--- config.mk ---
export PLATFORM = ihp-sg13g2
export DESIGN_NAME = nark_pipe_ctrl
export DESIGN_NICKNAME = d
export VERILOG_FILES = /design/src/rtl/nark_pkg.sv /design/src/rtl/nark_stage_reg.sv /design/src/rtl/nark_pipe_ctrl.sv
export SDC_FILE = /design/constraint.sdc
export NUM_CORES = 1
export LEC_CHECK = 0
export BUFFER_PORTS_ARGS = -buffer_cell sg13g2_buf_2
export CORE_MARGIN = 18
export CORE_UTILIZATION = 50
export CTS_CLUSTER_SIZE = 8
export DETAILED_ROUTE_END_ITERATION = 8
export GPL_TIMING_DRIVEN = 0
export PLACE_DENSITY = 0.8
export SYNTH_ARGS = -nofsm -noshare
export SYNTH_HDL_FRONTEND = slang
export SYNTH_SLANG_ARGS = --single-unit
--- constraint.sdc ---
create_clock -name CLK -period 1.4 [get_ports CLK]
set_clock_uncertainty 0.1 [all_clocks]
set_input_delay 0.28 -clock CLK [delete_from_list [all_inputs] [get_ports CLK]]
set_output_delay 0.28 -clock CLK [all_outputs]
set_load 0.01 [all_outputs]
--- src/rtl/nark_pkg.sv ---
// Shared NARK pipeline control types: condition codes, forward selects and the decode control bundle.
// Used by nark_pipe_ctrl (optional feature macro: NARK_FWD_EN).
package nark_pkg;

  typedef enum logic [3:0] {
    COND_EQ  = 4'h0, COND_NE = 4'h1, COND_CS = 4'h2, COND_CC = 4'h3,
    COND_MI  = 4'h4, COND_PL = 4'h5, COND_VS = 4'h6, COND_VC = 4'h7,
    COND_HI  = 4'h8, COND_LS = 4'h9, COND_GE = 4'hA, COND_LT = 4'hB,
    COND_GT  = 4'hC, COND_LE = 4'hD, COND_AL = 4'hE, COND_AL2 = 4'hF
  } cond_e;

  typedef enum logic [1:0] {
    FWD_RF = 2'b00,
    FWD_W  = 2'b01,
    FWD_M  = 2'b10
  } fwd_e;

  typedef struct packed {
    logic       pcsrc;
    logic       regwrite;
    logic       memwrite;
    logic       branch;
    logic       memtoreg;
    logic       alusrc;
    logic       nowrite;
    logic [1:0] flagwrite;
    cond_e      cond;
  } ctrl_t;

  // Flags are ordered NZCV, N in bit 3.
  function automatic logic cond_holds(input cond_e cond, input logic [3:0] nzcv);
    logic n, z, c, v, ok;
    n = nzcv[3];
    z = nzcv[2];
    c = nzcv[1];
    v = nzcv[0];
    case (cond)
      COND_EQ: ok = z;
      COND_NE: ok = ~z;
      COND_CS: ok = c;
      COND_CC: ok = ~c;
      COND_MI: ok = n;
      COND_PL: ok = ~n;
      COND_VS: ok = v;
      COND_VC: ok = ~v;
      COND_HI: ok = c & ~z;
      COND_LS: ok = ~c | z;
      COND_GE: ok = ~(n ^ v);
      COND_LT: ok = n ^ v;
      COND_GT: ok = ~z & ~(n ^ v);
      COND_LE: ok = z | (n ^ v);
      COND_AL, COND_AL2: ok = 1'b1;
      default: ok = 1'b1;
    endcase
    return ok;
  endfunction

endpackage

--- src/rtl/nark_stage_reg.sv ---
// Generic pipeline stage register: async active-low reset, synchronous clear (bubble) over enable.
module nark_stage_reg #(
  parameter int WIDTH = 1
) (
  input  logic             clk,
  input  logic             rst_n,
  input  logic             en,
  input  logic             clr,
  input  logic [WIDTH-1:0] d,
  output logic [WIDTH-1:0] q
);

  // Stage storage: clear wins over enable, otherwise hold.
  always_ff @(posedge clk or negedge rst_n) begin
    if (!rst_n) begin
      q <= '0;
    end else if (clr) begin
      q <= '0;
    end else if (en) begin
      q <= d;
    end else begin
      q <= q;
    end
  end

endmodule

--- src/rtl/nark_pipe_ctrl.sv ---
// NARK pipeline control: E/M/W control registers, condition evaluation, NZCV flags, stall/flush/forward.
// Build option NARK_FWD_EN enables operand forwarding; without it RAW hazards on E/M stall decode.
module nark_pipe_ctrl
  import nark_pkg::*;
#(
  parameter int RA_W   = 4,
  parameter int ALUC_W = 2,
  parameter int COND_W = 4
) (
  input  logic              CLK,
  input  logic              RST,
  input  logic              PCSrcD,
  input  logic              RegWriteD,
  input  logic              MemWriteD,
  input  logic              BranchD,
  input  logic              MemtoRegD,
  input  logic              ALUSrcD,
  input  logic              NoWriteD,
  input  logic [ALUC_W-1:0] ALUControlD,
  input  logic [1:0]        FlagWriteD,
  input  logic [COND_W-1:0] CondD,
  input  logic [RA_W-1:0]   RA1D,
  input  logic [RA_W-1:0]   RA2D,
  input  logic [RA_W-1:0]   WA_D,
  input  logic [3:0]        ALUFlags,
  output logic [ALUC_W-1:0] ALUControlE,
  output logic              ALUSrcE,
  output logic              MemWriteM,
  output logic              RegWriteW,
  output logic              MemtoRegW,
  output logic              PCSrcW,
  output logic              BranchTakenE,
  output logic [1:0]        ForwardAE,
  output logic [1:0]        ForwardBE,
  output logic              StallF,
  output logic              StallD,
  output logic              FlushD,
  output logic [3:0]        Flags
);

  localparam int E_W = $bits(ctrl_t) + ALUC_W + 3 * RA_W;
  localparam int M_W = 4 + RA_W;
  localparam int W_W = 3 + RA_W;
`ifdef NARK_FWD_EN
  localparam logic FWD_ON = 1'b1;
`else
  localparam logic FWD_ON = 1'b0;
`endif

  ctrl_t             ctrl_d_s, ctrl_e_s;
  logic [ALUC_W-1:0] aluc_e_s;
  logic [RA_W-1:0]   wa_e_s, ra1_e_s, ra2_e_s, wa_m_s, wa_w_s;
  logic [E_W-1:0]    e_q_s;
  logic [M_W-1:0]    m_d_s, m_q_s;
  logic [W_W-1:0]    w_q_s;
  logic              pcsrc_m_s, regwrite_m_s, memwrite_m_s, memtoreg_m_s;
  logic              pcsrc_w_s, regwrite_w_s, memtoreg_w_s;
  logic              cond_ex_s, taken_s, hit_e_s, hit_m_s;
  logic              data_stall_s, pc_pending_s, clear_e_s;
  fwd_e              fwd_a_s, fwd_b_s;
  logic [3:0]        flags_r;

  function automatic fwd_e fwd_pick(input logic [RA_W-1:0] src,
                                    input logic [RA_W-1:0] wa_m, input logic rw_m,
                                    input logic [RA_W-1:0] wa_w, input logic rw_w);
    fwd_e sel;
    if (rw_m && (wa_m == src)) begin
      sel = FWD_M;
    end else if (rw_w && (wa_w == src)) begin
      sel = FWD_W;
    end else begin
      sel = FWD_RF;
    end
    return sel;
  endfunction

  // Bundle the decode control bits for the D->E register.
  always_comb begin
    ctrl_d_s = '{pcsrc: PCSrcD, regwrite: RegWriteD, memwrite: MemWriteD, branch: BranchD,
                 memtoreg: MemtoRegD, alusrc: ALUSrcD, nowrite: NoWriteD,
                 flagwrite: FlagWriteD, cond: cond_e'(CondD)};
  end

  nark_stage_reg #(.WIDTH(E_W)) u_reg_e (
    .clk(CLK), .rst_n(RST), .en(1'b1), .clr(clear_e_s),
    .d({ctrl_d_s, ALUControlD, WA_D, RA1D, RA2D}), .q(e_q_s)
  );
  assign {ctrl_e_s, aluc_e_s, wa_e_s, ra1_e_s, ra2_e_s} = e_q_s;

  // Condition check in E; side effects leave E already gated.
  always_comb begin
    cond_ex_s = cond_holds(ctrl_e_s.cond, flags_r);
    taken_s   = ctrl_e_s.branch & cond_ex_s;
    m_d_s     = {ctrl_e_s.pcsrc & cond_ex_s,
                 ctrl_e_s.regwrite & cond_ex_s & ~ctrl_e_s.nowrite,
                 ctrl_e_s.memwrite & cond_ex_s,
                 ctrl_e_s.memtoreg, wa_e_s};
  end

  nark_stage_reg #(.WIDTH(M_W)) u_reg_m (
    .clk(CLK), .rst_n(RST), .en(1'b1), .clr(1'b0), .d(m_d_s), .q(m_q_s)
  );
  assign {pcsrc_m_s, regwrite_m_s, memwrite_m_s, memtoreg_m_s, wa_m_s} = m_q_s;

  nark_stage_reg #(.WIDTH(W_W)) u_reg_w (
    .clk(CLK), .rst_n(RST), .en(1'b1), .clr(1'b0),
    .d({pcsrc_m_s, regwrite_m_s, memtoreg_m_s, wa_m_s}), .q(w_q_s)
  );
  assign {pcsrc_w_s, regwrite_w_s, memtoreg_w_s, wa_w_s} = w_q_s;

  // Architectural NZCV: N,Z and C,V pairs update independently.
  always_ff @(posedge CLK or negedge RST) begin
    if (!RST) begin
      flags_r <= 4'b0000;
    end else begin
      if (ctrl_e_s.flagwrite[1] & cond_ex_s) begin
        flags_r[3:2] <= ALUFlags[3:2];
      end else begin
        flags_r[3:2] <= flags_r[3:2];
      end
      if (ctrl_e_s.flagwrite[0] & cond_ex_s) begin
        flags_r[1:0] <= ALUFlags[1:0];
      end else begin
        flags_r[1:0] <= flags_r[1:0];
      end
    end
  end

  // Hazards: with forwarding only a load in E stalls; without it any E/M writer match does.
  always_comb begin
    hit_e_s      = ctrl_e_s.regwrite & ((wa_e_s == RA1D) | (wa_e_s == RA2D));
    hit_m_s      = regwrite_m_s & ((wa_m_s == RA1D) | (wa_m_s == RA2D));
    data_stall_s = (hit_e_s & (ctrl_e_s.memtoreg | ~FWD_ON)) | (hit_m_s & ~FWD_ON);
    pc_pending_s = PCSrcD | ctrl_e_s.pcsrc | pcsrc_m_s;
    clear_e_s    = data_stall_s | taken_s;
    fwd_a_s      = fwd_pick(ra1_e_s, wa_m_s, regwrite_m_s, wa_w_s, regwrite_w_s);
    fwd_b_s      = fwd_pick(ra2_e_s, wa_m_s, regwrite_m_s, wa_w_s, regwrite_w_s);
  end

  assign ALUControlE  = aluc_e_s;
  assign ALUSrcE      = ctrl_e_s.alusrc;
  assign MemWriteM    = memwrite_m_s;
  assign RegWriteW    = regwrite_w_s;
  assign MemtoRegW    = memtoreg_w_s;
  assign PCSrcW       = pcsrc_w_s;
  assign BranchTakenE = taken_s;
  assign ForwardAE    = FWD_ON ? fwd_a_s : FWD_RF;
  assign ForwardBE    = FWD_ON ? fwd_b_s : FWD_RF;
  assign StallF       = RST & (data_stall_s | pc_pending_s);
  assign StallD       = RST & data_stall_s;
  assign FlushD       = RST & (pc_pending_s | taken_s);
  assign Flags        = flags_r;

endmodule
Yosys cells after proc, flatten, opt, wreduce, memory -nomap -nowiden
Index checks and enable logic that the tools add are counted.

word-level totals
  memory bits (writable) = 0
  memories kept = 0
  register bits = 46
  ROM bits = 0
  latch bits = 0
  logic and storage cells = 59
  bits of input ports = 33
  output and inout bits = 19

cells by class
  multiply operators = 0
  bitwise operators = 31
  equal/unequal tests = 19
  divide/modulo/power cells = 0
  add/subtract/negate cells = 0
  shift operators = 0
  reductions and logical operators = 2
  $lt $le $gt $ge = 0
  multiplexer cells = 2

operators with widths
  operator              count
  $eq A4 B4 Y1 const B  8
  $mux W27              1
  $eq A4 B3 Y1 const B  4
  $eq A4 B4 Y1          4
  $pmux W1 S15          1
  $and A1 B1 Y1         14
  $or A1 B1 Y1          10
  $eq A4 B2 Y1 const B  2
  $not A1 Y1            6
  $eq A4 B1 Y1 const B  1
  $logic_not A4 Y1      1
  $reduce_or A2 Y1      1
  $xor A1 B1 Y1         1

Logic depth before layout (Yosys ltp)
Gate-level depths: netlist (run 1).

  depth after elaboration = 7
  mapped depth = 8
  gate-level depth less buffers = 6

Modules after synthesis
A second synthesis (run 1) with hierarchy kept.

unflattened totals
  cell total of the unflattened synthesis = 252
  area, all modules = 4559.6 sq um

modules (own cells, without submodules)
  module                    seq. area each (sq um)  area an instance (sq um)  instances  cells an instance
  nark_stage_reg (u_reg_e)  1322.7                  2405.9                    1          117
  nark_pipe_ctrl            196.0                   990.7                     1          73
  nark_stage_reg (u_reg_m)  391.9                   618.7                     1          33
  nark_stage_reg (u_reg_w)  342.9                   544.3                     1          29

Worst setup path before layout (run 1)
OpenSTA, ideal clock, no wires.

  kind = register to register
  start point = register flags_r[3], in the netlist Flags[3]
  end point = register u_reg_e.q[10]
  cell stages (with the launch flop) = 9
  required time = 1184 ps
  setup slack = 86 ps
  buffers on the path = 2
  setup time = 116 ps
  data arrival time = 1098 ps
  clock period less this slack = 1314 ps
  path through = dfrbpq_1 xor2_1 or3_1 a21o_1 nand4_1 buf_4 a21oi_2 buf_8 and2_1

between the ends
  cells in the longest elaborated chain, start to end = 7
  elaborated cells on any way between the ends = 9
  classes of those cells = mux: 2; bitwise: 7

ends and longest elaborated chain
  what                    RTL line                        source
  start, declared         nark_pipe_ctrl.sv:61            logic [3:0] flags_r;
  start signal, assigned  nark_pipe_ctrl.sv:117           flags_r[3:2] <= ALUFlags[3:2];
  start signal, assigned  nark_pipe_ctrl.sv:119           flags_r[3:2] <= flags_r[3:2];
  $xor A1 B1 Y1           -
  $not A1 Y1              nark_pkg.sv:48, nark_pkg.sv:50
  $and A1 B1 Y1           nark_pkg.sv:50                  COND_GT: ok = ~z & ~(n ^ v);
  $pmux W1 S15 (*)        nark_pkg.sv:37                  case (cond)
  $and A1 B1 Y1 (*)       nark_pipe_ctrl.sv:93            taken_s = ctrl_e_s.branch & cond_ex_s;
  $or A1 B1 Y1 (*)        nark_pipe_ctrl.sv:135           clear_e_s = data_stall_s | taken_s;
  $mux W27 (*)            nark_stage_reg.sv:17            end else if (clr) begin
  end signal, assigned    nark_stage_reg.sv:22            q <= q;
  end, declared           nark_stage_reg.sv:10            output logic [WIDTH-1:0] q

Every way passes the cells marked *; elsewhere a longest branch is shown, timed or not.
A chain may end at the register's enable or synchronous reset.

Worst setup path in the final report (run 1)
  start point = register u_reg_e.q[16]
  end point = output BranchTakenE

between the ends
  cells in the longest elaborated chain, start to end = 4
  elaborated cells on any way between the ends = 19
  classes of those cells = eq/ne: 15; mux: 1; bitwise: 1; reduce/logical: 2

ends and longest elaborated chain
  what               RTL line              source
  $eq A4 B4 Y1       nark_pkg.sv:37
  $reduce_or A2 Y1   nark_pkg.sv:37
  $pmux W1 S15 (*)   nark_pkg.sv:37
  $and A1 B1 Y1 (*)  nark_pipe_ctrl.sv:93
  end, declared      nark_pipe_ctrl.sv:32  output logic BranchTakenE,

Marked as above.

==> results of run 1 <==
-- kinds of logic (layout without fill, tap and decap cells) --
kind of cell | after synthesis | count (layout)
buf+inv | 8 | 92
xor+xnor | 20 | 20
flops | 34 | 34
mux | 5 | 5
simple gates | 50 | 50
other cells | 1 | 4
compound gates | 6 | 6
-- report_power, final --
group	internal [uW]	total (uW)	switching, uW
registers	1950	2160	204
logic	969	1610	638
clock network	248	486	238
-- final timing paths --
kind / startpoint / slack [ps] / to / cells after the start
max reg2reg: Flags[3] / -180 / u_reg_e.q[25] / 12
min: u_reg_m.q[4] / 100 / u_reg_w.q[4] / 0
max in group asynchronous: RST / 330 / u_reg_e.q[11] / 4
min in group asynchronous: RST / 330 / u_reg_e.q[19] / 2
max: u_reg_e.q[16] / -200 / BranchTakenE / 8
min reg2reg: u_reg_m.q[4] / 100 / u_reg_w.q[4] / 0
-- sequential cells by signal, summed over array words and instances, names as in the netlist --
signal / cells
u_reg_m.q: 8
Flags: 4
u_reg_e.q: 19
u_reg_w.q: 3
-- cell usage after synthesis (all sizes together) --
cell and n:
mux2 5, nand3 1, buf 8, tielo 1, a21oi 2, or3 4, nand4 3, and2 24
nand2 4, nand2b 2, o21ai 2, xnor2 1, nand3b 2, dfrbpq 34, nor2 2, a21o 2
nor4 4, xor2 19, nor2b 4
-- layer usage --
metal / up-vias / GRT usage / wire length, um
Metal1: 600 / - / -
Metal3: 12 / 0.09031 / 2075
Metal4: 0 / 0 / 34
Metal2: 504 / 0.2026 / 3311
Metal5: - / 0 / 0
-- per-stage QoR --
| step | instance area (sq um) | util | setup TNS (ps) |
|---|---|---|---|
| 3_5_place_dp | 3188 | 0.6084 | -4464 |
| 4_1_cts | 3569 | 0.6811 | -2105 |
| 5_1_grt | 3622 | 0.6911 | -5591 |
| 3_3_place_gp | 3130 | 0.5973 | -364.9 |
| 2_1_floorplan | 2703 | - | 0 |
| 6_report | 3622 | 0.6911 | -3018 |
-- cell type report --
class                      count  area share
sequential                    34      0.4649
clock buffer                   9     0.03607
timing repair buffer          69      0.1859
tie                            4    0.008016
clock inverter                 6    0.009018
buffer                         8     0.02255
multi-input combinational     81      0.2735
-- critical path, stage by stage (launching register included) --
cell,delay (ps)
dfrbpq_2,210
mux2_1,170
xnor2_1,90
or3_1,140
nand4_1,50
buf_4,110
buf_1,70
and2_1,80
buf_2,80
-- what timing repair did --
action | 4_1_cts | 5_1_grt
pin swaps | 13 | 7
resized for setup | 29 | 7
setup buffers | 13 | 3
setup endpoints to repair | 21 | 27
==> metrics.yaml, run 1 <==
finalSetupViolations: 27
portBuffers: 47
min_period_over_period: 1.144
ys_types: 23
placementRows: 19
n_antenna_cell: 0
clock-sinks: 34
drv_slew: 0
hold_buffers: 0
seqCellArea_sq_um: 1684
grt_max_degree: 9
die_y_um: 109.2
drtPass1Iterations: 4
synth_top_area_share: 0.6211
core_sq_um: 5240
area_growth_pct: 35.05
grt_pass1_wl_um: 8812
worst_slew_pin_slew_ps: 232.2
routed_wl_um: 5420
status: "finished with violations"
ys_seq_area_frac: 0.6211
pre_cts_slack_ps: -361.1
crit_type: "flip-flop to primary output"
fillers: 231
clockRootBuffer: "buf_4"
ys_top_cells_by_area: "dfrbpq_1, xor2_1, and2_1, mux2_1, or3_1"
yosys.area_share.simple: 0.1779
start_util: 0.5118
period_needed_ps: 1601
viasPerCell: 5.289
drt-initial-drc-count: 42
cts_tree: "done"
timing.fmax_mhz: 624.6
final_nets: 240
cap_violations: 0
routabilityCongestion: 0.5191
muxShareOfSynthArea: 0.03451
p_total_uw: 4252
yosysWarnings: 1
power_density_nw_per_um2: 1174
violations: "setup timing"
tap_cells: 0
fin_ws_ps: -201.0
final_common_cell: "buf_2"
clock_path_buffers: 2
instances_no_fill: 211
critPathRequiredTime_ps: 1020
ioPinCount: 52
die-area_sq_um: 11930
hold_viol: 0
ir_drop_mv: 12.56
antenna_found_initial: 0
hold_slack_ps: 104.6
drcViolationCount: 0
insertion_delay_ps: 220
syn_inst: 124
grt_overflow: 0
wl_per_cell_um: 25.69
multi_input_area_sq_um: 990.7
clk_pin_slew_ps: 40
cp-start-kind: "flip-flop"
critPathArrivalTime_ps: 1220
synth_xor_xnor_area_share: 0.1083
drive_above_1_share: 0.4123
synth_top_area_cell: "dfrbpq_1"
antenna_left: 0
dp_hpwl_um: 4008
ys_ff_latch: 34
num_vias: 1116
hp-class: "flip-flop to flip-flop"
slew_headroom: 0.9074
cp-end-kind: "primary output"
grt_setup_unrepaired: "yes"
h-tree-depth: 3
grtUsageTotal: 0.06933
leakage_uw: 0.1299
dp_cells: 182
grt_pass1_vias: 1266
drv_fanout: 0
layout_common_cells: "buf_2, dfrbpq_1, and2_1"
die_w_um: 109.2
synth_compound_area_frac: 0.02503
cts-buffers-inserted: 9
syn_area_sq_um: 2682
synth.avg_cell_area_sq_um: 21.63
synth_comb_area_leader: "simple AND/OR/NAND/NOR gates"
cp_max_fo: 5
(Power assumes the default switching activity.)
==> run 2, diff against run 1 <==
--- a/config.mk
+++ b/config.mk
@@ -5,13 +5,14 @@
 export SDC_FILE = /design/constraint.sdc
 export NUM_CORES = 1
 export LEC_CHECK = 0
+export ABC_AREA = 1
 export BUFFER_PORTS_ARGS = -buffer_cell sg13g2_buf_2
 export CORE_MARGIN = 18
 export CORE_UTILIZATION = 50
 export CTS_CLUSTER_SIZE = 8
 export DETAILED_ROUTE_END_ITERATION = 8
 export GPL_TIMING_DRIVEN = 0
-export PLACE_DENSITY = 0.8
+export PLACE_DENSITY = 0.79
 export SYNTH_ARGS = -nofsm -noshare
 export SYNTH_HDL_FRONTEND = slang
 export SYNTH_SLANG_ARGS = --single-unit
==> run 2 against run 1 <==
Against the previous run: the run still ends with setup timing unresolved; worst setup slack lost 2.7 ps; routed wire length grew 9.7%; sequential share of layout area shrank 2.6 points; via count grew 16%; critical path depth grew 3; non-clock buffer count grew 2; combinational power grew 15%; worst hold slack lost 7.8 ps; sequential cell count is the same; global-route usage is essentially flat.
==> metrics.yaml, run 2 <==
status: "finished with violations"
violations: "setup timing"
wl_per_cell_um: 24.08
n_antenna_cell: 0
cp_slowest_stage_delay_ps: 220
crit_chain: "xor2_1 -> nand2_1 -> nand2_1 -> nand2_1 -> nor2b_2 -> nor2b_2 -> nand2_2 -> buf_8 -> nand2_2 -> a21oi_2 -> buf_2"
h-tree-depth: 3
regMostFlops: "u_reg_e.q"
hold_viol: 0
ys_dominant_reg_cell: "dfrbpq_1"
clock-sinks: 34
viasPerCell: 5.239
ys_types: 20
insertion_delay_ps: 220
routabilityCongestion: 0.5451
final_nets: 276
dp_hpwl_um: 4297
rr_worst_depth: 16
drtPass1Iterations: 4
metal4_length_um: 286
drv_fanout: 0
ys_seq_area_frac: 0.5881
grt_overflow: 0
critPathRequiredTime_ps: 1020
cpMostUsedCell: "nand2_1"
power_density_nw_per_um2: 1167
timing.rr.start: "Flags[3]"
hp-class: "flip-flop to flip-flop"
yosysMostFrequentCell: "dfrbpq_1"
drt-initial-drc-count: 64
min_period_over_period: 1.145
timing.critical_path.from: "Flags[3]"
grt_setup_unrepaired: "yes"
cp_max_fo: 5
period_needed_ps: 1604
grt_pass1_vias: 1328
ys_top_cells_by_area: "dfrbpq_1, nand2_1, nor2b_2, xor2_1, nand3_1"
largest_reg_flops: 19
drv_slew: 0
worst_slew_pin_slew_ps: 223.8
crit_type: "flip-flop to primary output"
syn_area_sq_um: 2832
grt_pass1_wl_um: 9115
fillers: 238
fin_ws_ps: -203.7
final_common_cell: "buf_2"
timing.fmax_mhz: 623.6
drcViolationCount: 0
num_vias: 1294
area_growth_pct: 35.36
critPathArrivalTime_ps: 1220
dp_cells: 215
leakage_uw: 0.1277
cts_tree: "done"
syn_inst: 157
tap_cells: 0
die_y_um: 111.3
synth.avg_cell_area_sq_um: 18.04
die-area_sq_um: 12380
ir_drop_mv: 6.288
die_w_um: 111.3
cts-buffers-inserted: 9
hold_buffers: 0
synth_top_area_cell: "dfrbpq_1"
finalInstanceArea_sq_um: 3834
final_core_util: 0.7129
synth_top_cells_by_count: "dfrbpq_1, nand2_1, nand3_1"
synth_top_area_share: 0.5881
finalSetupViolations: 25
whs_path_depth: 0
cap_violations: 0
portBuffers: 47
start_util: 0.5267
r2r_setup_slack_ps: -120
wl_metal2_um: 3606
slew_headroom: 0.9108
highest_layer: "Metal4"
antenna_left: 0
grt_max_degree: 9
clk_pin_slew_ps: 40
min_from: "u_reg_e.q[22]"
critPathSlowestCell: "dfrbpq_2"
p_total_uw: 4475
clockRootBuffer: "buf_4"
ioPinCount: 52
instances_no_fill: 247
placementRows: 19
cp-end-kind: "primary output"
cp-start-kind: "flip-flop"
routed_wl_um: 5947
yosysWarnings: 1
core_sq_um: 5378
grtUsageTotal: 0.06934
layout_common_cells: "buf_2, nand2_1, buf_1"
clock_path_buffers: 2
wl_metal3_um: 2054
ys_ff_latch: 34
antenna_found_initial: 0
place_area_sq_um: 3339
drive_above_1_share: 0.4130
[run 2: critical path, delay by kind of cell, from the launching register on]
family / cells / cell delay [ps]
AO/OA/AOI/OAI: 1 / 60
XOR/XNOR: 1 / 110
buffers and inverters: 2 / 190
flip-flops: 1 / 220
AND/OR/NAND/NOR: 7 / 430
[run 2: final cells by class]
| class | instances | area [sq um] | area share |
|---|---|---|---|
| sequential | 34 | 1684 | 0.4392 |
| multi-input combinational | 104 | 1085 | 0.2830 |
| timing repair buffer | 72 | 720.3 | 0.1879 |
| clock buffer | 9 | 130.6 | 0.03407 |
| buffer | 7 | 88.91 | 0.02319 |
| inverter | 11 | 63.50 | 0.01656 |
| clock inverter | 6 | 32.66 | 0.008519 |
| tie | 4 | 29.03 | 0.007572 |
[run 2: stage by stage]
stage / TNS (ps) / setup WS (ps) / hold slack (ps)
2_1_floorplan: 0 / 125.4 / 83.58
3_3_place_gp: -722.8 / -74.96 / 87.50
3_5_place_dp: -6676 / -548.1 / 86.58
4_1_cts: -639.1 / -181.1 / 97.38
5_1_grt: -4346 / -300.1 / 90.43
6_report: -1889 / -203.7 / 96.86
[run 2: final timing paths]
path	endpoint
max in group asynchronous	u_reg_e.q[9]
min	u_reg_m.q[4]
max reg2reg	Flags[1]
min in group asynchronous	u_reg_m.q[7]
min reg2reg	u_reg_m.q[4]
max	FlushD
[run 2: logic make-up after synthesis]
group / Yosys count / synth area share
simple gates: 82 / 0.2588
flops: 34 / 0.5881
buf+inv: 18 / 0.04548
xor+xnor: 17 / 0.08712
compound gates: 5 / 0.01794
other cells: 1 / 0.002562
[run 2: where the power goes]
part           internal [uW]  total, uW  switching (uW)
clock network            248        476             228
logic                   1010       1850             835
registers               1950       2150             201
[run 2: layer usage]
metal / vias up / track usage
Metal2: 553 / 0.2097
Metal4: 0 / 0.002733
Metal3: 51 / 0.08241
Metal1: 690 / -
Metal5: - / 0
[run 2: repair_timing]
action                                 CTS  global route
setup endpoints to repair               21            27
endpoints found under the hold margin    0             0
gates resized for setup                 26            12
pin swaps                                7            10
setup buffers                           18             3
==> run 3, diff against run 2 <==
--- a/config.mk
+++ b/config.mk
@@ -6,7 +6,7 @@
 export NUM_CORES = 1
 export LEC_CHECK = 0
 export ABC_AREA = 1
-export BUFFER_PORTS_ARGS = -buffer_cell sg13g2_buf_2
+export BUFFER_PORTS_ARGS = -buffer_cell sg13g2_buf_1
 export CORE_MARGIN = 18
 export CORE_UTILIZATION = 50
 export CTS_CLUSTER_SIZE = 8
==> run 3 against run 2 <==
Against the previous run: largest cell class unchanged; final cell count fell by 1.6%; routed wire length fell by 12%; the flow still finishes with violations (setup timing); core utilization fell by 2.8 points.
==> metrics.yaml, run 3 (same netlist as run 2, synthesis figures left out) <==
status: "finished with violations"
violations: "setup timing"
grtUsageTotal: 0.06380
hold_buffers: 0
p_seq_frac: 0.508
grt_pass1_vias: 1299
drive_above_1_share: 0.2387
drv_slew: 0
critPathCapture: "FlushD"
die_w_um: 111.3
die-area_sq_um: 12380
crit_type: "flip-flop to primary output"
clk_pin_slew_ps: 40
regMostFlops: "u_reg_e.q"
clock-sinks: 34
drt-initial-drc-count: 71
timing.critical_path.from: "Flags[0]"
hold_slack_ps: 96.54
wl_metal2_um: 3166
drcViolationCount: 0
start_util: 0.5267
rr_worst_depth: 15
antenna_left: 0
timing.fmax_mhz: 641.0
r2r_setup_slack_ps: -60
largest_reg_flops: 19
n_antenna_cell: 0
grt_pass1_wl_um: 8359
clock_path_buffers: 2
period_needed_ps: 1560
insertion_delay_ps: 220
final_common_cell: "buf_1"
grt_max_degree: 9
critPathRequiredTime_ps: 1020
leakage_uw: 0.1305
grt_overflow: 0
clock_power_share: 0.113
core_sq_um: 5378
tap_cells: 0
ioPinCount: 52
pwr-share-comb: 0.379
routabilityCongestion: 0.5528
timing.rr.start: "Flags[0]"
wl_per_cell_um: 21.47
cts-buffers-inserted: 9
drtPass1Iterations: 4
p_total_uw: 4218
placementRows: 19
portBuffers: 47
area_growth_pct: 29.98
r2r_end: "u_reg_e.q[8]"
wl_metal3_um: 1938
cap_violations: 0
hp-class: "flip-flop to flip-flop"
slew_headroom: 0.9120
layout_common_cells: "buf_1, nand2_1, dfrbpq_1"
final_nets: 272
finalSetupViolations: 13
critPathArrivalTime_ps: 1180
p_sw_uw: 1179
h-tree-depth: 3
worst_slew_pin_slew_ps: 220.6
power_density_nw_per_um2: 1146
antenna_found_initial: 0
fin_ws_ps: -160.2
drv_fanout: 0
hold_viol: 0
grt_setup_unrepaired: "yes"
intPower_uw: 3039
metal4_length_um: 113
routed_wl_um: 5218
cp-end-kind: "primary output"
dp_hpwl_um: 4018
num_vias: 1220
viasPerCell: 5.021
cp-start-kind: "flip-flop"
cp_max_fo: 6
min_period_over_period: 1.114
ir_drop_mv: 4.979
clockRootBuffer: "buf_4"
fillers: 255
switching_share: 0.2796
cts_tree: "done"
die_y_um: 111.3
run 3: cell count changes in the layout (fill, tap and decap cells not counted), sizes merged:
cell / before / now
buf: 88 / 84
run 3: layout make-up:
type | instances | area, sq um | share of cell area
Buffer | 7 | 67.13 | 0.01824
Clock buffer | 9 | 130.6 | 0.03549
Clock inverter | 6 | 32.66 | 0.008871
Inverter | 11 | 61.69 | 0.01676
Multi-Input combinational cell | 104 | 1085 | 0.2947
Sequential cell | 34 | 1684 | 0.4574
Tie cell | 4 | 29.03 | 0.007886
Timing Repair Buffer | 68 | 591.5 | 0.1607
run 3: worst min-delay path by stage:
| stage | start | cells after the start | to | slack [ps] |
|---|---|---|---|---|
| finish | u_reg_e.q[22] | 0 | u_reg_m.q[4] | 100 |
| global route | WA_D[1] | 2 | u_reg_e.q[9] | 90 |
| CTS | CondD[2] | 2 | u_reg_e.q[16] | 100 |
| detailed placement | u_reg_e.q[22] | 0 | u_reg_m.q[4] | 90 |
| global placement | u_reg_m.q[4] | 0 | u_reg_w.q[4] | 90 |
| floorplan | u_reg_e.q[22] | 0 | u_reg_m.q[4] | 80 |
run 3: through the flow:
stage	setup WS, ps	utilization	setup TNS (ps)	area, sq um	cells
finish	-160.2	0.6845	-736.4	3681	243
global route	-276.6	0.6845	-2955	3681	243
CTS	-182.1	0.6808	-606.1	3661	248
detailed placement	-553.6	0.6063	-6830	3260	216
global placement	-346.4	0.5941	-2944	3195	207
floorplan	125.4	-	0	2854	160
run 3: critical path: stages, from the launching register on:
cell and delay (ps):
dfrbpq_2 210, xor2_1 110, nand2_1 70, nand2_1 40, nand2_1 40, nor2b_1 80, nor2b_2 50, nand2_2 70
buf_8 80, nand2_2 50, a21oi_2 60, buf_2 90
run 3: power groups by stage:
stage          registers (uW)  clock network (uW)  logic [uW]
2_1_floorplan            2110                   0         760
3_3_place_gp             2130                   0        1040
3_5_place_dp             2140                   0        1130
4_1_cts                  2140                 484        1550
5_1_grt                  2180                 531        1760
6_report                 2140                 476        1600
run 3: metal layers:
layer	global-route usage	up-vias	part of all wire
Metal1	-	680	-
Metal5	0	-	0
Metal2	0.1781	507	0.61
Metal3	0.08767	33	0.37
Metal4	0.001562	0	0.022
run 3: what timing repair did:
item / CTS / global route
setup endpoints to repair: 21 / 25
resized for setup: 29 / 10
pin swaps: 6 / 4
setup buffers: 17 / 3
